The PDK used here is IHP SG13G2 with a modified .lib file: the timing, capacitance and power values were changed, while the .lef, .gds and wire RC files are unchanged. All results below are for the modified .lib, and differ from what the original PDK gives.

<file path="config.mk">
export PLATFORM = ihp-sg13g2
export DESIGN_NAME = clock_ctl
export DESIGN_NICKNAME = d
export VERILOG_FILES = /design/src/rtl/clock_ctl.sv
export SDC_FILE = /design/constraint.sdc
export NUM_CORES = 1
export LEC_CHECK = 0
export BUFFER_PORTS_ARGS = -buffer_cell sg13g2_buf_2
export CAP_MARGIN = 40
export CORE_MARGIN = 30
export CORE_UTILIZATION = 40
export DETAILED_ROUTE_END_ITERATION = 8
export GPL_TIMING_DRIVEN = 0
export LIB_FILES = /design/modified/sg13g2_stdcell_typ_1p20V_25C.lib
export PLACE_DENSITY = 0.71
export SYNTH_ARGS = -nofsm -noshare
export SYNTH_HDL_FRONTEND = slang
export SYNTH_SLANG_ARGS = --single-unit
</file>
<file path="constraint.sdc">
create_clock -name clk -period 2.42 [get_ports clk]
set_clock_uncertainty 0.15 [all_clocks]
set_input_delay 0.121 -clock clk [delete_from_list [all_inputs] [get_ports clk]]
set_output_delay 0.121 -clock clk [all_outputs]
set_load 0.01 [all_outputs]
</file>
<file path="src/rtl/clock_ctl.sv">
// Front-panel run/step sequencer driving auton/m of the CPU clock generator.
// Optional burst stepping: define CLOCK_CTL_BURST_EN.
module clock_ctl #(
  parameter int DEBOUNCE_CYCLES = 16,
  parameter int M_LOW_CYCLES    = 8,
  parameter int STEP_TIMEOUT    = 255,
  parameter int STEP_W          = 8
) (
  input  logic              clk,
  input  logic              rst,
  input  logic              btn_run,
  input  logic              btn_step,
  input  logic              hlt,
  input  logic              cpu_clk,
  input  logic [STEP_W-1:0] step_count,
  output logic              auton,
  output logic              m,
  output logic              running,
  output logic              halted,
  output logic              busy,
  output logic              step_err
);

  typedef enum logic [2:0] {
    S_IDLE, S_RUN, S_HALTED, S_STEP_HI, S_STEP_LO
  } state_e;

  localparam int DW   = $clog2(DEBOUNCE_CYCLES + 1);
  localparam int TMAX = (STEP_TIMEOUT > M_LOW_CYCLES) ?
                        STEP_TIMEOUT : M_LOW_CYCLES;
  localparam int TW   = $clog2(TMAX + 1);

  // bit 0 run, 1 step, 2 hlt, 3 cpu_clk
  logic [3:0] s1_q, s2_q;

  logic [1:0]         db_q, db_d;
  logic [1:0][DW-1:0] dbc_q, dbc_d;
  logic [1:0]         press;

  logic          cpu_prev_q;
  logic          cpu_rise;
  logic          hlt_s;

  state_e        state_q, state_d;
  logic [TW-1:0] tmr_q, tmr_d;
  logic          tmo;
  logic          rem_nz;

  logic auton_q, m_q, running_q, halted_q, busy_q, step_err_q;

`ifdef CLOCK_CTL_BURST_EN
  logic [STEP_W-1:0] rem_q, rem_d;
  assign rem_nz = (rem_q != '0);
`else
  logic unused_step_count;
  assign unused_step_count = ^step_count;
  assign rem_nz = 1'b0;
`endif

  assign hlt_s    = s2_q[2];
  assign cpu_rise = s2_q[3] & ~cpu_prev_q;

  always_comb begin
    for (int i = 0; i < 2; i++) begin
      db_d[i]  = db_q[i];
      dbc_d[i] = '0;
      press[i] = 1'b0;
      if (s2_q[i] != db_q[i]) begin
        if (dbc_q[i] == DW'(DEBOUNCE_CYCLES - 1)) begin
          db_d[i]  = ~db_q[i];
          press[i] = ~db_q[i];
        end else begin
          dbc_d[i] = dbc_q[i] + 1'b1;
        end
      end
    end
  end

  always_comb begin
    state_d = state_q;
    tmo     = 1'b0;
`ifdef CLOCK_CTL_BURST_EN
    rem_d   = rem_q;
`endif
    unique case (state_q)
      S_IDLE: begin
        if (press[0]) begin
          state_d = S_RUN;
        end else if (press[1]) begin
          state_d = S_STEP_HI;
`ifdef CLOCK_CTL_BURST_EN
          rem_d = (step_count == '0) ? STEP_W'(1) : step_count;
`endif
        end
      end
      S_RUN: begin
        if (hlt_s) state_d = S_HALTED;
        else if (press[0]) state_d = S_IDLE;
      end
      S_HALTED: begin
        if (press[0] && !hlt_s) begin
          state_d = S_RUN;
        end else if (press[1]) begin
          state_d = S_STEP_HI;
`ifdef CLOCK_CTL_BURST_EN
          rem_d = (step_count == '0) ? STEP_W'(1) : step_count;
`endif
        end
      end
      S_STEP_HI: begin
        if (cpu_rise) begin
          state_d = S_STEP_LO;
`ifdef CLOCK_CTL_BURST_EN
          rem_d = rem_q - 1'b1;
`endif
        end else if (tmr_q == TW'(STEP_TIMEOUT - 1)) begin
          tmo     = 1'b1;
          state_d = S_IDLE;
`ifdef CLOCK_CTL_BURST_EN
          rem_d = '0;
`endif
        end
      end
      S_STEP_LO: begin
        if (tmr_q == TW'(M_LOW_CYCLES - 1)) begin
          if (rem_nz && !hlt_s) state_d = S_STEP_HI;
          else if (hlt_s)       state_d = S_HALTED;
          else                  state_d = S_IDLE;
        end
      end
      default: state_d = S_IDLE;
    endcase
  end

  // shared timer: restarts on any state change, saturates otherwise
  always_comb begin
    tmr_d = (tmr_q == TW'(TMAX)) ? tmr_q : tmr_q + 1'b1;
    if (state_d != state_q) tmr_d = '0;
  end

  always_ff @(posedge clk or posedge rst) begin
    if (rst) begin
      s1_q       <= '0;
      s2_q       <= '0;
      db_q       <= '0;
      dbc_q      <= '0;
      cpu_prev_q <= 1'b0;
      state_q    <= S_IDLE;
      tmr_q      <= '0;
      auton_q    <= 1'b1;
      m_q        <= 1'b0;
      running_q  <= 1'b0;
      halted_q   <= 1'b0;
      busy_q     <= 1'b0;
      step_err_q <= 1'b0;
    end else begin
      s1_q       <= {cpu_clk, hlt, btn_step, btn_run};
      s2_q       <= s1_q;
      db_q       <= db_d;
      dbc_q      <= dbc_d;
      cpu_prev_q <= s2_q[3];
      state_q    <= state_d;
      tmr_q      <= tmr_d;
      auton_q    <= (state_d != S_RUN);
      m_q        <= (state_d == S_STEP_HI);
      running_q  <= (state_d == S_RUN);
      halted_q   <= (state_d == S_HALTED);
      busy_q     <= (state_d == S_STEP_HI) ||
                    (state_d == S_STEP_LO);
      step_err_q <= tmo;
    end
  end

`ifdef CLOCK_CTL_BURST_EN
  always_ff @(posedge clk or posedge rst) begin
    if (rst) rem_q <= '0;
    else     rem_q <= rem_d;
  end
`endif

  assign auton    = auton_q;
  assign m        = m_q;
  assign running  = running_q;
  assign halted   = halted_q;
  assign busy     = busy_q;
  assign step_err = step_err_q;

endmodule
</file>
<file path="ihp-sg13g2_excerpts/config.mk">
# Excerpt of ihp-sg13g2/config.mk
# The design's config.mk overrides what is set with ?=.
export DONT_USE_CELLS += \
sg13g2_lgcp_1 \
sg13g2_sighold \
sg13g2_slgcp_1 \
sg13g2_dfrbp_2
export IO_PLACER_V ?= Metal2
export IO_PLACER_H ?= Metal3
export MIN_ROUTING_LAYER    ?= Metal2
export MAX_ROUTING_LAYER    ?= Metal5
</file>
<file path="ihp-sg13g2_excerpts/tech.lef">
# Excerpt of ihp-sg13g2/lef/sg13g2_tech.lef
LAYER Metal2
  TYPE ROUTING ;
  DIRECTION VERTICAL ;
  PITCH 0.48 ;
  WIDTH 0.20 ;
END Metal2
LAYER Metal3
  TYPE ROUTING ;
  DIRECTION HORIZONTAL ;
  PITCH 0.42 ;
  WIDTH 0.20 ;
END Metal3
LAYER Metal4
  TYPE ROUTING ;
  DIRECTION VERTICAL ;
  PITCH 0.48 ;
  WIDTH 0.20 ;
END Metal4
LAYER Metal5
  TYPE ROUTING ;
  DIRECTION HORIZONTAL ;
  PITCH 0.42 ;
  WIDTH 0.20 ;
END Metal5
# Excerpt of ihp-sg13g2/lef/sg13g2_stdcell.lef
SITE CoreSite
  CLASS CORE ;
  SIZE 0.48 BY 3.78 ;
END CoreSite
</file>
<file path="ihp-sg13g2_excerpts/setRC.tcl">
# Excerpt of ihp-sg13g2/setRC.tcl
# Resistance in kohm and capacitance in pF, per um of wire. Final timing uses extracted values instead.
set_layer_rc -layer Metal2 -resistance 2.53519E-03 -capacitance 1.69121E-04
set_layer_rc -layer Metal3 -resistance 1.54329E-03 -capacitance 1.82832E-04
set_layer_rc -layer Metal4 -resistance 6.31424E-04 -capacitance 1.66454E-04
set_layer_rc -layer Metal5 -resistance 6.84051E-04 -capacitance 8.57431E-05
set_wire_rc -signal -resistance 2.07259E-03 -capacitance 1.73072E-04
set_wire_rc -clock -resistance 2.48603E-03 -capacitance 1.44812E-04
</file>
<file path="ihp-sg13g2_excerpts/modified/cells.lib">
/* modified .lib: these are not the original PDK's values */
/* An excerpt, not the whole library; the values are the modified ones that the flow read. Cells:
   for some kinds of gate, the type with the most total area after synthesis of run 1. It also
   covers part of the worst setup path after layout of run 1. Some of that path's arcs have their
   delay table, with only the index points near the path's slews and loads. Of an arc's conditions,
   only those that set its delay on the path are kept. Further tables are examples, with their first
   few index points only. Other cells, attributes and tables are omitted. */
/* /design/modified/sg13g2_stdcell_typ_1p20V_25C.lib (modified) */
library (sg13g2_stdcell_typ_1p20V_25C) {
  delay_model : table_lookup;
  capacitive_load_unit (1,pf);
  leakage_power_unit : "1pW";
  time_unit : "1ns";
  voltage_unit : "1V";
  nom_voltage : 1.2;
  power_lut_template (POWER_7x7ds1) {
    variable_1 : input_transition_time;
    variable_2 : total_output_net_capacitance;
  }
  lu_table_template (TIMING_DELAY_7x7ds1) {
    variable_1 : input_net_transition;
    variable_2 : total_output_net_capacitance;
  }
  power_lut_template (passive_POWER_7x1ds1) {
    variable_1 : input_transition_time;
  }
  cell (sg13g2_a221oi_1) {
    area : 14.5152;
    cell_leakage_power : 238.363;
    pin (Y) {
      direction : "output";
      function : "!((A1*A2)+(B1*B2)+C1)";
      timing () {
        related_pin : "B2";
        timing_sense : negative_unate;
        timing_type : combinational;
        when : "(A1 * !A2 * B1 * !C1)";
        cell_rise (TIMING_DELAY_7x7ds1) {
          index_1 ("0.0186, 0.0966, 0.174");
          index_2 ("0.0234, 0.039");
          values ( \
            "0.383625, 0.555191", \
            "0.421988, 0.59397", \
            "0.455426, 0.627618" \
          );
        }
      }
    }
    pin (A1) {
      direction : "input";
      capacitance : 0.00246224;
    }
    pin (A2) {
      direction : "input";
      capacitance : 0.00249205;
    }
    pin (B1) {
      direction : "input";
      capacitance : 0.00242736;
    }
    pin (B2) {
      direction : "input";
      capacitance : 0.00250709;
    }
    pin (C1) {
      direction : "input";
      capacitance : 0.0023704;
    }
  }
  cell (sg13g2_and2_1) {
    area : 9.072;
    cell_leakage_power : 322.007;
    pin (X) {
      direction : "output";
      function : "(A*B)";
      timing () {
        related_pin : "A";
        timing_sense : positive_unate;
        timing_type : combinational;
        cell_rise (TIMING_DELAY_7x7ds1) {
          index_1 ("0.0186, 0.0966, 0.174");
          index_2 ("0.001, 0.0234, 0.039");
          values ( \
            "0.0722643, 0.147239, 0.194876", \
            "0.107351, 0.183387, 0.23094", \
            "0.130376, 0.207313, 0.255112" \
          );
        }
      }
    }
    pin (A) {
      direction : "input";
      capacitance : 0.00231373;
    }
    pin (B) {
      direction : "input";
      capacitance : 0.00230787;
    }
  }
  cell (sg13g2_buf_4) {
    area : 14.5152;
    cell_leakage_power : 398.078;
    pin (X) {
      direction : "output";
      function : "A";
      timing () {
        related_pin : "A";
        timing_sense : positive_unate;
        timing_type : combinational;
        cell_rise (TIMING_DELAY_7x7ds1) {
          index_1 ("0.0186, 0.0966");
          index_2 ("0.001, 0.0936, 0.156");
          values ( \
            "0.0758231, 0.156725, 0.203829", \
            "0.120441, 0.202609, 0.249467" \
          );
        }
      }
    }
    pin (A) {
      direction : "input";
      capacitance : 0.00333193;
    }
  }
  cell (sg13g2_dfrbpq_1) {
    area : 48.9888;
    cell_leakage_power : 602.409;
    pin (Q) {
      direction : "output";
      function : "IQ";
      timing () {
        related_pin : "CLK";
        timing_sense : non_unate;
        timing_type : rising_edge;
        cell_rise (TIMING_DELAY_7x7ds1) {
          index_1 ("0.0186, 0.0966");
          index_2 ("0.001, 0.0234");
          values ( \
            "0.156312, 0.221556", \
            "0.193883, 0.259702" \
          );
        }
      }
    }
    pin (CLK) {
      direction : "input";
      capacitance : 0.00301895;
      internal_power () {
        rise_power (passive_POWER_7x1ds1) {
          index_1 ("0.0186, 0.0966");
          values ( \
            "0.0163493, 0.0157775" \
          );
        }
      }
    }
    pin (D) {
      direction : "input";
      capacitance : 0.00154739;
    }
    pin (RESET_B) {
      direction : "input";
      capacitance : 0.00554446;
    }
    ff (IQ,IQN) {
      clear : "RESET_B'";
      clocked_on : "CLK";
      next_state : "D";
    }
  }
  cell (sg13g2_inv_1) {
    area : 5.4432;
    cell_leakage_power : 71.8236;
    pin (Y) {
      direction : "output";
      function : "!(A)";
      timing () {
        related_pin : "A";
        timing_sense : negative_unate;
        timing_type : combinational;
        cell_rise (TIMING_DELAY_7x7ds1) {
          index_1 ("0.0186, 0.0966");
          index_2 ("0.001, 0.0234");
          values ( \
            "0.0351656, 0.145174", \
            "0.0681151, 0.217818" \
          );
        }
      }
    }
    pin (A) {
      direction : "input";
      capacitance : 0.00278143;
    }
  }
  cell (sg13g2_mux2_1) {
    area : 18.144;
    cell_leakage_power : 418.776;
    pin (X) {
      direction : "output";
      function : "(!S*A0)+(S*A1)";
      timing () {
        related_pin : "A0";
        timing_sense : positive_unate;
        timing_type : combinational;
        cell_rise (TIMING_DELAY_7x7ds1) {
          index_1 ("0.0186, 0.0966");
          index_2 ("0.001, 0.0234, 0.039");
          values ( \
            "0.0940926, 0.1782, 0.231068", \
            "0.136389, 0.220893, 0.273875" \
          );
        }
      }
    }
    pin (A0) {
      direction : "input";
      capacitance : 0.00219663;
    }
    pin (A1) {
      direction : "input";
      capacitance : 0.00227884;
    }
    pin (S) {
      direction : "input";
      capacitance : 0.00398974;
    }
  }
  cell (sg13g2_nand3_1) {
    area : 9.072;
    cell_leakage_power : 197.038;
    pin (Y) {
      direction : "output";
      function : "!(A*B*C)";
    }
    pin (A) {
      direction : "input";
      capacitance : 0.00259179;
    }
    pin (B) {
      direction : "input";
      capacitance : 0.00270854;
    }
    pin (C) {
      direction : "input";
      capacitance : 0.00268125;
    }
  }
  cell (sg13g2_nand4_1) {
    area : 10.8864;
    pin (Y) {
      direction : "output";
      function : "!(A*B*C*D)";
      timing () {
        related_pin : "A";
        timing_sense : negative_unate;
        timing_type : combinational;
        cell_fall (TIMING_DELAY_7x7ds1) {
          index_1 ("0.0186, 0.0966, 0.174");
          index_2 ("0.001, 0.0234, 0.039");
          values ( \
            "0.0594279, 0.245658, 0.373064", \
            "0.0866152, 0.280281, 0.408164", \
            "0.105771, 0.314855, 0.443542" \
          );
        }
      }
    }
    pin (A) {
      direction : "input";
      capacitance : 0.00258393;
    }
    pin (B) {
      direction : "input";
      capacitance : 0.00270931;
    }
    pin (C) {
      direction : "input";
      capacitance : 0.00272616;
    }
    pin (D) {
      direction : "input";
      capacitance : 0.00269941;
    }
  }
  cell (sg13g2_nor2_1) {
    area : 7.2576;
    cell_leakage_power : 177.456;
    pin (Y) {
      direction : "output";
      function : "!(A+B)";
      internal_power () {
        related_pin : "B";
        rise_power (POWER_7x7ds1) {
          index_1 ("0.0186, 0.0966");
          index_2 ("0.001, 0.0234, 0.039");
          values ( \
            "0.00206115, 0.00244667, 0.00244898", \
            "0.00198418, 0.00221294, 0.00224572" \
          );
        }
      }
    }
    pin (A) {
      direction : "input";
      capacitance : 0.00370963;
    }
    pin (B) {
      direction : "input";
      capacitance : 0.00356125;
    }
  }
  cell (sg13g2_nor2b_1) {
    area : 9.072;
    pin (Y) {
      direction : "output";
      function : "!(A+!B_N)";
      timing () {
        related_pin : "A";
        timing_sense : negative_unate;
        timing_type : combinational;
        cell_fall (TIMING_DELAY_7x7ds1) {
          index_1 ("0.174, 0.3294");
          index_2 ("0.001, 0.0234, 0.039");
          values ( \
            "0.0849908, 0.240474, 0.30915", \
            "0.107265, 0.320656, 0.409171" \
          );
        }
      }
    }
    pin (A) {
      direction : "input";
      capacitance : 0.00356665;
    }
    pin (B_N) {
      direction : "input";
      capacitance : 0.00276443;
    }
  }
  cell (sg13g2_o21ai_1) {
    area : 9.072;
    cell_leakage_power : 219.087;
    pin (Y) {
      direction : "output";
      function : "!((A1+A2)*B1)";
      timing () {
        related_pin : "A1";
        timing_sense : negative_unate;
        timing_type : combinational;
        cell_rise (TIMING_DELAY_7x7ds1) {
          index_1 ("0.0186, 0.0966");
          index_2 ("0.001, 0.0234, 0.039");
          values ( \
            "0.0688467, 0.230336, 0.340914", \
            "0.0982087, 0.263713, 0.374582" \
          );
        }
      }
    }
    pin (A1) {
      direction : "input";
      capacitance : 0.00306811;
    }
    pin (A2) {
      direction : "input";
      capacitance : 0.00303995;
    }
    pin (B1) {
      direction : "input";
      capacitance : 0.00292076;
    }
  }
  cell (sg13g2_or4_1) {
    area : 14.5152;
    cell_leakage_power : 270.558;
    pin (X) {
      direction : "output";
      function : "(A+B+C+D)";
      timing () {
        related_pin : "A";
        timing_sense : positive_unate;
        timing_type : combinational;
        cell_rise (TIMING_DELAY_7x7ds1) {
          index_1 ("0.0186, 0.0966, 0.174");
          index_2 ("0.001, 0.0234");
          values ( \
            "0.10808, 0.219506", \
            "0.177008, 0.288189", \
            "0.224638, 0.337795" \
          );
        }
      }
    }
    pin (A) {
      direction : "input";
      capacitance : 0.00305366;
    }
    pin (B) {
      direction : "input";
      capacitance : 0.00294664;
    }
    pin (C) {
      direction : "input";
      capacitance : 0.00290798;
    }
    pin (D) {
      direction : "input";
      capacitance : 0.0028111;
    }
  }
  cell (sg13g2_xor2_1) {
    area : 14.5152;
    cell_leakage_power : 231.021;
    pin (X) {
      direction : "output";
      function : "(A^B)";
      timing () {
        related_pin : "A";
        timing_sense : non_unate;
        timing_type : combinational;
        cell_rise (TIMING_DELAY_7x7ds1) {
          index_1 ("0.0186, 0.0966, 0.174");
          index_2 ("0.001, 0.0234");
          values ( \
            "0.0610752, 0.198294", \
            "0.0908332, 0.232718", \
            "0.109044, 0.261695" \
          );
        }
      }
      internal_power () {
        related_pin : "B";
        rise_power (POWER_7x7ds1) {
          index_1 ("0.0186, 0.0966, 0.174");
          index_2 ("0.001, 0.0234");
          values ( \
            "0.00801527, 0.00754299", \
            "0.00722923, 0.00716661", \
            "0.00705366, 0.00707755" \
          );
        }
      }
    }
    pin (A) {
      direction : "input";
      capacitance : 0.00637725;
    }
    pin (B) {
      direction : "input";
      capacitance : 0.00570053;
    }
  }
}
</file>
The following results are with the modified .lib, not the original.
======== Word level (Yosys, flattened, before mapping) ========
Index checks and enable logic that the tools add are counted.
word-level totals
  register bits after elaboration ......... 38
  bits in latches ......................... 0
  RAM bits ................................ 0
  bits in read-only memories .............. 0
  input bits .............................. 14
  output and inout port bits .............. 6
  logic and storage cells ................. 69
  memories kept ........................... 0
operators by class
  add/sub/neg operators ................... 3
  $mul .................................... 0
  div/mod/pow operators ................... 0
  magnitude comparators ................... 0
  equality and inequality tests ........... 18
  shift-type cells ........................ 0
  multiplexer cells ....................... 23
  bitwise gates (word level) .............. 4
  reduce and logical (&&, ||, !) cells .... 6
operators by type and width
  cell                                           number
  2-to-1 mux 3 bit                               8
  2-to-1 mux 5 bit                               4
  == test 8 bit, second input constant           2
  2-to-1 mux 8 bit                               2
  one-hot mux 3 bit (5 select lines)             1
  == test 3 x 2 -> 1 bit, second input constant  4
  adder 5 x 1 -> 5 bit, second input constant    2
  == test 5 x 4 -> 1 bit, second input constant  2
  adder 8 x 1 -> 8 bit, second input constant    1
  == test 8 x 3 -> 1 bit, second input constant  1
  2-to-1 mux 1 bit                               7
  == test 3 x 1 -> 1 bit, second input constant  2
  == test 3 bit, second input constant           2
  AND reduction 2 bit                            2
  logical NOT 3 bit                              1
  != test 3 x 1 -> 1 bit, second input constant  1
  != test 3 bit                                  1
  inverter 1 bit                                 3
  2-to-1 mux 2 bit                               1
  != test 1 bit                                  2
  != test 2 x 1 -> 1 bit, second input constant  1
  bitwise AND 1 bit                              1
  logical AND 1 bit                              1
  logical NOT 1 bit                              1
  logical OR 1 bit                               1

======== Logic depth before layout (Yosys ltp) ========
Gate-level depths: netlist of run 1.
  word-level depth ........................ 8
  mapped depth ............................ 7
  gate-level depth less buffers ........... 5

======== Least setup slack after synthesis of run 1 ========
OpenSTA, ideal clock, no wires.
  path type ............................... register to register
  from .................................... register dbc_q[0] (netlist name)
  to ...................................... register auton_q (netlist: auton)
  library setup time ...................... 0.136 ns
  arrival ................................. 1.436 ns
  required time ........................... 2.134 ns
  path slack .............................. 0.697 ns
  cell stages (with the launch flop) ...... 6
  path buffers ............................ 0
  period minus slack after synthesis ...... 1.723 ns
  cell sequence ........................... dfrbpq_1 -> nand4_1 -> nor4_2 -> nor2b_1 -> a221oi_1 -> nor2b_1
on the way
  word-level cells in the longest chain between the ends .. 7
  elaborated cells on any way between the ends .. 10
  those cells by class .................... 2 x eq/ne; 7 x mux; 1 x reduce/logical
ends and longest elaborated chain
  what                                                          RTL line  source
  from (decl)                                                   37        logic [1:0][DW-1:0] dbc_q, dbc_d;
  from (signal assigned)                                        146       dbc_q <= '0;
  from (signal assigned)                                        160       dbc_q <= dbc_d;
  == test 5 x 4 -> 1 bit *                                      69        if (dbc_q[i] == DW'(DEBOUNCE_CYCLES - 1)) begin
  2-to-1 mux 1 bit *                                            69
  2-to-1 mux 1 bit *                                            68        if (s2_q[i] != db_q[i]) begin
  2-to-1 mux 3 bit / logical AND 1 bit (equally long branches)  98, 101
  2-to-1 mux 3 bit (on tied branches)                           97, 101
  one-hot mux 3 bit (5 select lines) *                          85        unique case (state_q)
  != test 3 x 1 -> 1 bit *                                      164       auton_q <= (state_d != S_RUN);
  to (signal assigned)                                          164
  to (decl)                                                     49        logic auton_q, m_q, running_q, halted_q, busy_q, step_err_q;
Every way passes the cells marked *; elsewhere a longest branch is shown, timed or not.
A chain may end at the register's enable or synchronous reset.

======== Worst setup path after layout of run 1 ========
  from .................................... register dbc_q[0] (netlist name)
  to ...................................... register running_q (netlist: running)
on the way
  word-level cells in the longest chain between the ends .. 7
  elaborated cells on any way between the ends .. 10
  those cells by class .................... 2 x eq/ne; 7 x mux; 1 x reduce/logical
ends and longest elaborated chain
  what                                                          RTL line  source
  == test 5 x 4 -> 1 bit *                                      69
  2-to-1 mux 1 bit *                                            69
  2-to-1 mux 1 bit *                                            68
  2-to-1 mux 3 bit / logical AND 1 bit (equally long branches)  98, 101
  2-to-1 mux 3 bit (on tied branches)                           97, 101
  one-hot mux 3 bit (5 select lines) *                          85
  == test 3 x 1 -> 1 bit *                                      166       running_q <= (state_d == S_RUN);
  to (signal assigned)                                          166
  to (decl)                                                     49
Marked as above.

======== The excerpt's cells in the synthesized netlist of run 1 ========
instances and area
  cell type                      number  total area (um^2)
  dfrbpq_1                       38      1,861.6
  nor2_1                         18      130.6
  xor2_1                         6       87.1
  and2_1                         8       72.6
  nor2b_1                        8       72.6
  inv_1                          10      54.4
  mux2_1                         3       54.4
  nand3_1                        5       45.4
  nand4_1                        4       43.5
  a221oi_1                       2       29.0
  or4_1                          2       29.0
  o21ai_1                        3       27.2
  buf_4                          1       14.5
  types not in the excerpt (15)  32      353.8
  all cells                      140     2,875.8

======== Worst setup path after layout of run 1, arc by arc ========
With extracted wires. A load is pins plus wire; the timer also models wire resistance, so a delay can differ from the table's value at that load.
start of the path
  path type ............................... register to register
  clock arrival at the launching flip-flop .. 0.2341 ns
arcs
  cell type  pins      edges         input wire delay (ns)  slew at the input (ns)  load (pF)  cell delay (ns)  output arrival (ns)
  dfrbpq_1   CLK to Q  rise to rise  0.0000                 0.0439                  0.0220     0.2297           0.4638
  nand4_1    A to Y    rise to fall  0.0002                 0.0964                  0.0221     0.2685           0.7326
  nor4_2     B to Y    fall to rise  0.0003                 0.2795                  0.0149     0.3938           1.1267
  nor2b_1    A to Y    rise to fall  0.0001                 0.3031                  0.0031     0.1223           1.2492
  a221oi_1   B2 to Y   fall to rise  0.0000                 0.0964                  0.0242     0.4308           1.6800
  nor2b_1    B_N to Y  rise to rise  0.0004                 0.4448                  0.0052     0.3098           1.9902
at the end point
  arrival ................................. 1.9902 ns
  required time ........................... 2.3619 ns
  path slack .............................. 0.3717 ns

The following results are with the modified .lib, not the original.
==> results.yml, run 1 <==
status:
  status: "complete, no violations"
synthesis:
  syn_inst: 140
  post_synth_instance_area_um2: 2876
  synth_cell_types: 28
  yosysMostFrequentCell: "dfrbpq_1"
  synth_area_leader_cell: "dfrbpq_1"
  synth-seq-cells: 38
  synthTopCellsByCount: "dfrbpq_1, nor2_1, inv_1"
  synth-seq-area-share_pct: 64.73
  ys_warn_count: 1
  synth_largest_type_area_fraction_pct: 64.73
  synth_ff_type: "dfrbpq_1"
  syn_area_per_cell_um2: 20.54
  synth_area_leaders: "dfrbpq_1, nor2_1, xor2_1"
  synth.net_count: 154
global_route:
  grt_pass1_wl_mm: 6.537
  grt_max_degree: 9
  grt_pass1_vias: 1093
  antenna_found_initial: 0
  overflow: 0
  grt_usage_pct: 2.764
timing:
  maxSlewViolCount: 0
  setup_viol: 0
  finalCritPeriodShare_pct: 84.64
  max-slew-margin-rel_pct: 82.15
  setup_slack_ns: 0.3717
  fmax_mhz: 488.2
  hold_violations: 0
  rsz0062_at_grt: "no"
  drv_fanout: 0
  period_needed_ns: 2.048
  tightest_slew_ns: 0.4477
  setup_tns_ns: 0
critical_path:
  required_ns: 2.36
  r2r_slack_ns: 0.37
  end_kind: "register"
  reg2reg_from: "dbc_q[0]"
  arrival_ns: 1.99
  cp-start-kind: "register"
  cp_max_fo: 5
  rr_worst_depth: 5
  r2r-end: "running"
  crit_type: "register to register"
drt:
  wl_metal3_mm: 1.672
  routed-wl-metal4_um: 58
  wl_metal2_mm: 2.169
  drt-total-wl_mm: 3.901
  vias: 1031
  drc: 0
  top_layer: "Metal4"
  ant_nets: 0
  first_pass_iters: 4
  drtIter0Drc: 46
  drt-vias-per-instance: 5.994
  wire_per_inst_um: 22.68
clock_network:
  clkSinkCount: 38
  cts_max_level: 3
  cts_resized: 0
  postCtsHoldBufs: 4
  cts_setup_buffers: 0
  tritoncts: "done"
  insertion_delay_ns: 0.24
  clockBufferDepth: 2
  clk_pin_slew_ns: 0.04
  clockRootBuffer: "buf_4"
  cts_made_buffers: 9
finish:
  ff_latch_area_um2: 1862
  syn2layout_area_growth_pct: 12.81
  final_net_count: 186
  nFillCells: 404
  drive_above_1_share_pct: 14.53
  multi_input_area_um2: 938.0
  n_antenna_cell: 0
min_path:
  whs_path_depth: 0
  hold_end: "s2_q[1]"
  min_path_type: "register to register"
  worstHoldStart: "s1_q[1]"
floorplan:
  start_util_pct: 40.93
  io_pins: 20
  fp.dieArea_um2: 20960
  coreArea_um2: 7025
  die_h_um: 144.8
  taps: 0
  die_w_um: 144.8
  num_rows: 22
placement:
  gp_congestion: 0.5105
  dp_slack_ns: 0.3914
  portBuffers: 11
  place_hpwl_mm: 2.868
power_and_ir_drop:
  ir_drop_mv: 1.964
  cellPowerDensity_nw_per_um2: 530.5
  p_leak_nw: 570.6
run:
  cap_violations: 0
-- state kept, by name, summed over array words and instances (netlist names) --
name / flops
db_q: 2
cpu_prev_q: 1
busy: 1
m: 1
state_q: 3
dbc_q: 10
s1_q: 4
running: 1
step_err: 1
halted: 1
s2_q: 4
auton: 1
tmr_q: 8
-- cells in the final DEF, fill, tap and decap left out, types with 5 or more instances in the layout --
cell      instances
and2_1            8
buf_1             7
buf_2            11
buf_4            12
dfrbpq_1         38
inv_1            10
nand3_1           5
nor2_1           18
nor2b_1           8
xor2_1            6
-- cell families (layout without fill, tap and decap cells) --
group	Yosys count	in the layout	synth area share, %
compound gates	9	9	3.406
xor+xnor	10	10	5.047
buf+inv	12	44	2.650
flops	38	38	64.73
mux	3	3	1.893
simple gates	68	68	22.27
-- cell type report --
| class | count | area share (%) |
|---|---|---|
| clock buffers | 11 | 4.922 |
| plain buffers | 2 | 0.6711 |
| repair buffers | 21 | 6.432 |
| flip-flops and latches | 38 | 57.38 |
| inverters | 10 | 1.678 |
| multi-input cells | 90 | 28.91 |
-- through the flow --
stage	std cells	total power (W)	instance area (um^2)	hold WS, ns	util [%]
2_1_floorplan	140	0.001435	2876	0.003230	-
3_3_place_gp	151	0.001450	2976	0.03611	42.36
3_5_place_dp	157	0.001453	3019	0.03464	42.98
4_1_cts	172	0.001730	3244	0.04835	46.18
5_1_grt	172	0.001761	3244	0.05429	46.18
6_report	172	0.001721	3244	0.04668	46.18
-- critical path, cell delays in order, from the launching register on --
cell	delay (ns)
dfrbpq_1	0.23
nand4_1	0.27
nor4_2	0.39
nor2b_1	0.12
a221oi_1	0.43
nor2b_1	0.31
-- per-layer routing --
layer	vias up	GRT usage, %
Metal5	-	0
Metal4	0	0
Metal3	10	4.321
Metal2	455	7.042
Metal1	566	-
-- power by group --
group	total (W)	switching [W]	internal (W)
Sequential	0.00137	0.0000288	0.00134
Clock	0.000280	0.000137	0.000142
Combinational	0.0000705	0.0000307	0.0000399
-- how the worst max path moves through the flow --
stage	slack, ns	cells past startpoint	start	to
floorplan	0.70	1	rst	auton
global placement	0.32	2	rst	auton
detailed placement	0.39	5	dbc_q[0]	running
CTS	0.34	5	dbc_q[0]	running
global route	0.14	5	dbc_q[0]	running
finish	0.37	5	dbc_q[0]	running
No activity file was read; power rests on OpenSTA's default activity.
==> run 2: changes to the inputs <==
- PLACE_DENSITY: 0.71 -> 0.74
- clock period: 2.42 -> 1.7 ns (I/O delays scaled with it)
The following results are with the modified .lib, not the original.
==> results.yml, run 2 (synthesis results as in run 1) <==
status:
  status: "complete, no violations"
drt:
  drt-vias-per-instance: 6.147
  drc: 0
  wire_per_inst_um: 22.89
  drt-total-wl_mm: 4.052
  ant_nets: 0
  vias: 1088
  drtIter0Drc: 54
  first_pass_iters: 4
clock_network:
  clockRootBuffer: "buf_4"
  insertion_delay_ns: 0.23
  tritoncts: "done"
  clkSinkCount: 38
  clk_pin_slew_ns: 0.04
  cts_max_level: 3
  cts_made_buffers: 9
  clockBufferDepth: 2
timing:
  setup_tns_ns: 0
  maxSlewViolCount: 0
  drv_fanout: 0
  tightest_slew_ns: 0.2746
  setup_viol: 0
  max-slew-margin-rel_pct: 89.05
  rsz0062_at_grt: "no"
  finalCritPeriodShare_pct: 92.48
  period_needed_ns: 1.572
  hold_violations: 0
  fmax_mhz: 636.0
  setup_slack_ns: 0.1278
finish:
  final_common_cell: "dfrbpq_1"
  final_cell_mix: "dfrbpq_1, nor2_1, buf_4, buf_1, buf_2"
  final_net_count: 191
  n_antenna_cell: 0
  fin_area_um2: 3311
  final_cells: 177
  largestRegisters: "dbc_q: 10 flops, tmr_q: 8 flops"
  syn2layout_area_growth_pct: 15.14
  largest_reg_flops: 10
  drive_above_1_share_pct: 18.08
  regMostFlops: "dbc_q"
global_route:
  antenna_found_initial: 0
  grt_pass1_vias: 1129
  grt_max_degree: 9
  overflow: 0
  grt_pass1_wl_mm: 6.588
  grt_usage_pct: 2.778
placement:
  placed_area_um2: 3019
  dp_slack_ns: -0.2266
  portBuffers: 11
  dpl.cell_count: 157
  place_hpwl_mm: 2.874
  gp_congestion: 0.4988
power_and_ir_drop:
  cellPowerDensity_nw_per_um2: 741.7
  p_leak_nw: 551.7
  power_w: 0.002456
  ir_drop_mv: 4.262
critical_path:
  cp-startpoint: "dbc_q[1]"
  cp_max_fo: 8
  crit_type: "register to register"
  end_kind: "register"
  rr_worst_depth: 6
  arrival_ns: 1.53
  crit_path_end: "tmr_q[4]"
  reg2reg_from: "dbc_q[1]"
  cp-start-kind: "register"
  required_ns: 1.66
  r2r_slack_ns: 0.13
  r2r-end: "tmr_q[4]"
floorplan:
  start_util_pct: 40.93
  taps: 0
  fp.dieArea_um2: 20960
  num_rows: 22
  io_pins: 20
  die_w_um: 144.8
  die_h_um: 144.8
  coreArea_um2: 7025
run:
  cap_violations: 0
min_path:
  min_path_type: "register to register"
## run 2: cell types whose count changed in the layout (fill, tap and decap cells not counted)
| cell | before | now |
|---|---|---|
| buf_1 | 7 | 12 |
| dfrbpq_1 | 38 | 36 |
| dfrbpq_2 | 0 | 2 |
| nor4_1 | 4 | 2 |
| nor4_2 | 1 | 3 |
| and2_1 | 8 | 7 |
| and2_2 | 0 | 1 |
| and3_1 | 2 | 1 |
| and3_2 | 1 | 2 |
| nor2b_1 | 8 | 7 |
| nor2b_2 | 0 | 1 |
## run 2: worst min path at each step
stage / startpoint / end / cells after the start
after floorplan: btn_run / s1_q[0] / 0
after global placement: btn_step / s1_q[1] / 1
after detailed placement: btn_step / s1_q[1] / 1
after CTS: s1_q[3] / s2_q[3] / 0
after global routing: s1_q[1] / s2_q[1] / 0
final: s1_q[3] / s2_q[3] / 0
## run 2: timing repair
item	CTS	global route
setup endpoints to repair	14	14
setup buffers	4	2
gates cloned	0	0
endpoints found under the hold margin	4	0
hold buffers	4	0
pin swaps	5	4
resized for setup	3	4
## run 2: worst max-delay path, stage by stage (launching register included)
cell and delay, ns:
dfrbpq_1 0.23, nand4_1 0.17, nor4_2 0.26, buf_1 0.15
or4_1 0.14, and3_2 0.24, nor3_1 0.11
## run 2: area by class of cell
| type | instances | area [um^2] |
|---|---|---|
| fillers | 415 | 3714 |
| multi-input cells | 90 | 965.3 |
| inverters | 10 | 54.43 |
| repair buffers | 27 | 252.2 |
| flip-flops and latches | 38 | 1865 |
| clock buffers | 11 | 159.7 |
| plain buffers | 1 | 14.52 |
## run 2: layer usage
layer   up-vias  wire length (um)  share of wire (%)  GRT usage [%]
Metal1      577                 -                  -              -
Metal5        -                 0                  0              0
Metal2      486              2054                 51          6.640
Metal4        0               169                4.2        0.04229
Metal3       25              1827                 45          4.649
## run 2: report_power, final
part	switching (W)	total, W	internal [W]
Combinational	0.0000458	0.000103	0.0000569
Sequential	0.0000412	0.00195	0.00191
Clock	0.000198	0.000401	0.000203
Total	0.000285	0.00246	0.00217
## run 2: through the flow
step | util, % | hold WS [ns]
2_1_floorplan | - | -0.03277
3_3_place_gp | 42.36 | 0.03055
3_5_place_dp | 42.98 | 0.03120
4_1_cts | 46.80 | 0.04681
5_1_grt | 47.13 | 0.05043
6_report | 47.13 | 0.04484
==> run 3: changes to the inputs <==
- REMOVE_ABC_BUFFERS: unset -> 1
The following results are with the modified .lib, not the original.
==> results.yml, run 3 (synthesis results as in run 1) <==
critical_path:
  crit_family: "simple AND/OR/NAND/NOR gates"
  worst-path-buf-inv: 3
  crit_top_cell: "buf_2"
  end_kind: "register"
  crit_slowest_cell: "nor4_2"
  cp.depth: 8
  cp_max_fo: 4
  crit_chain: "nand4_1, buf_2, nor4_2, nor2b_1, a221oi_1, buf_2, buf_2, o21ai_1"
  crit_type: "register to register"
  arrival_ns: 1.57
  r2r_slack_ns: 0.09
  rr_worst_depth: 8
  required_ns: 1.66
  cpPeakStageDelay_ns: 0.27
  cp-start-kind: "register"
power_and_ir_drop:
  pwr-share-seq_pct: 79.3
  power_w: 0.002466
  internal-power_w: 0.002176
  ir_drop_mv: 5.543
  p_comb_share_pct: 4.5
  p_sw_share_pct: 11.74
  p_leak_nw: 546.4
  clock_power_share_pct: 16.2
  cellPowerDensity_nw_per_um2: 728.0
  switchingPower_w: 0.0002896
finish:
  largest_reg_flops: 10
  syn2layout_area_growth_pct: 17.79
  drive_above_1_share_pct: 19.79
  final_common_cell: "dfrbpq_1"
  n_antenna_cell: 0
  nFillCells: 401
  largestRegisters: "dbc_q: 10 flops, tmr_q: 8 flops"
  final_cell_mix: "dfrbpq_1, buf_1, nor2_1"
  final_net_count: 201
  finalCoreUtilization_pct: 48.22
  regMostFlops: "dbc_q"
  final_cells: 187
clock_network:
  insertion_delay_ns: 0.23
  clkSinkCount: 38
  clk_pin_slew_ns: 0.05
  cts_made_buffers: 9
  clockRootBuffer: "buf_4"
  tritoncts: "done"
  cts_max_level: 3
  clockBufferDepth: 2
drt:
  ant_nets: 0
  drc: 0
  vias: 1122
  wire_per_inst_um: 22.91
  wl_metal2_mm: 2.343
  drt-total-wl_mm: 4.285
  drt-vias-per-instance: 6.000
  drtIter0Drc: 39
  routed-wl-metal4_um: 71
  first_pass_iters: 4
  wl_metal3_mm: 1.870
global_route:
  overflow: 0
  grt_pass1_wl_mm: 7.056
  grt_max_degree: 9
  grt_pass1_vias: 1168
  antenna_found_initial: 0
  grt_usage_pct: 3.033
timing:
  period_needed_ns: 1.609
  setup_viol: 0
  finalCritPeriodShare_pct: 94.63
  tightest_slew_ns: 0.2607
  drv_fanout: 0
  fmax_mhz: 621.6
  hold_violations: 0
  max-slew-margin-rel_pct: 89.60
  maxSlewViolCount: 0
run:
  cap_violations: 0
placement:
  dpl.cell_count: 156
  portBuffers: 11
  gp_congestion: 0.5034
  place_hpwl_mm: 3.091
floorplan:
  io_pins: 20
  die_h_um: 144.8
  die_w_um: 144.8
  coreArea_um2: 7025
  fp.dieArea_um2: 20960
  start_util_pct: 40.93
  taps: 0
  num_rows: 22
min_path:
  whs_path_depth: 0
  min_path_type: "register to register"
status:
  status: "complete, no violations"
[run 3: cell types whose count changed in the layout (fill, tap and decap cells not counted), sizes merged]
| cell | delta |
|---|---|
| buf | +10 |
[run 3: cell type report]
class	count	area (um^2)	share of cell area, %
multi-input cells	90	963.4	28.44
inverters	10	54.43	1.607
clock buffers	11	159.7	4.713
flip-flops and latches	38	1872	55.28
repair buffers	38	337.5	9.963
[run 3: timing repair]
action | in CTS | in global routing
hold buffers | 4 | 0
endpoints found under the hold margin | 4 | 0
setup buffers | 7 | 9
gates resized for setup | 2 | 8
setup endpoints to repair | 14 | 13
pin swaps | 4 | 6
[run 3: final timing paths]
| kind | from | endpoint |
|---|---|---|
| worst max-delay path | dbc_q[0] | busy |
| worst min-delay path | s1_q[3] | s2_q[3] |
| worst max register to register | dbc_q[0] | busy |
| worst min register to register | s1_q[3] | s2_q[3] |
| max in group asynchronous | rst | s1_q[2] |
| min in group asynchronous | rst | s2_q[2] |
[run 3: layer usage]
| metal | GRT usage [%] | vias up | share of wire, % |
|---|---|---|---|
| Metal1 | - | 600 | - |
| Metal2 | 7.338 | 508 | 55 |
| Metal3 | 5.044 | 14 | 44 |
| Metal4 | 0 | 0 | 1.7 |
| Metal5 | 0 | - | 0 |
[run 3: power by group through the flow]
stage                     clock network (W)   logic, W  registers (W)
final                              0.000401   0.000110        0.00196
after global routing               0.000450   0.000123        0.00196
after CTS                          0.000414   0.000105        0.00195
after detailed placement                  0  0.0000987        0.00197
after global placement                    0  0.0000895        0.00197
after floorplan                           0  0.0000788        0.00196
[run 3: metrics by stage]
step,instance area [um^2],worst slack [ns],setup TNS (ns),hold WS (ns)
after floorplan,2854,-0.02252,-0.04505,-0.03277
after global placement,2954,-0.3427,-14.28,0.03057
after detailed placement,3005,-0.3373,-3.061,0.03095
after CTS,3306,0.04687,0,0.04595
after global routing,3387,-0.001615,-0.003105,0.05109
final,3387,0.09124,0,0.04232
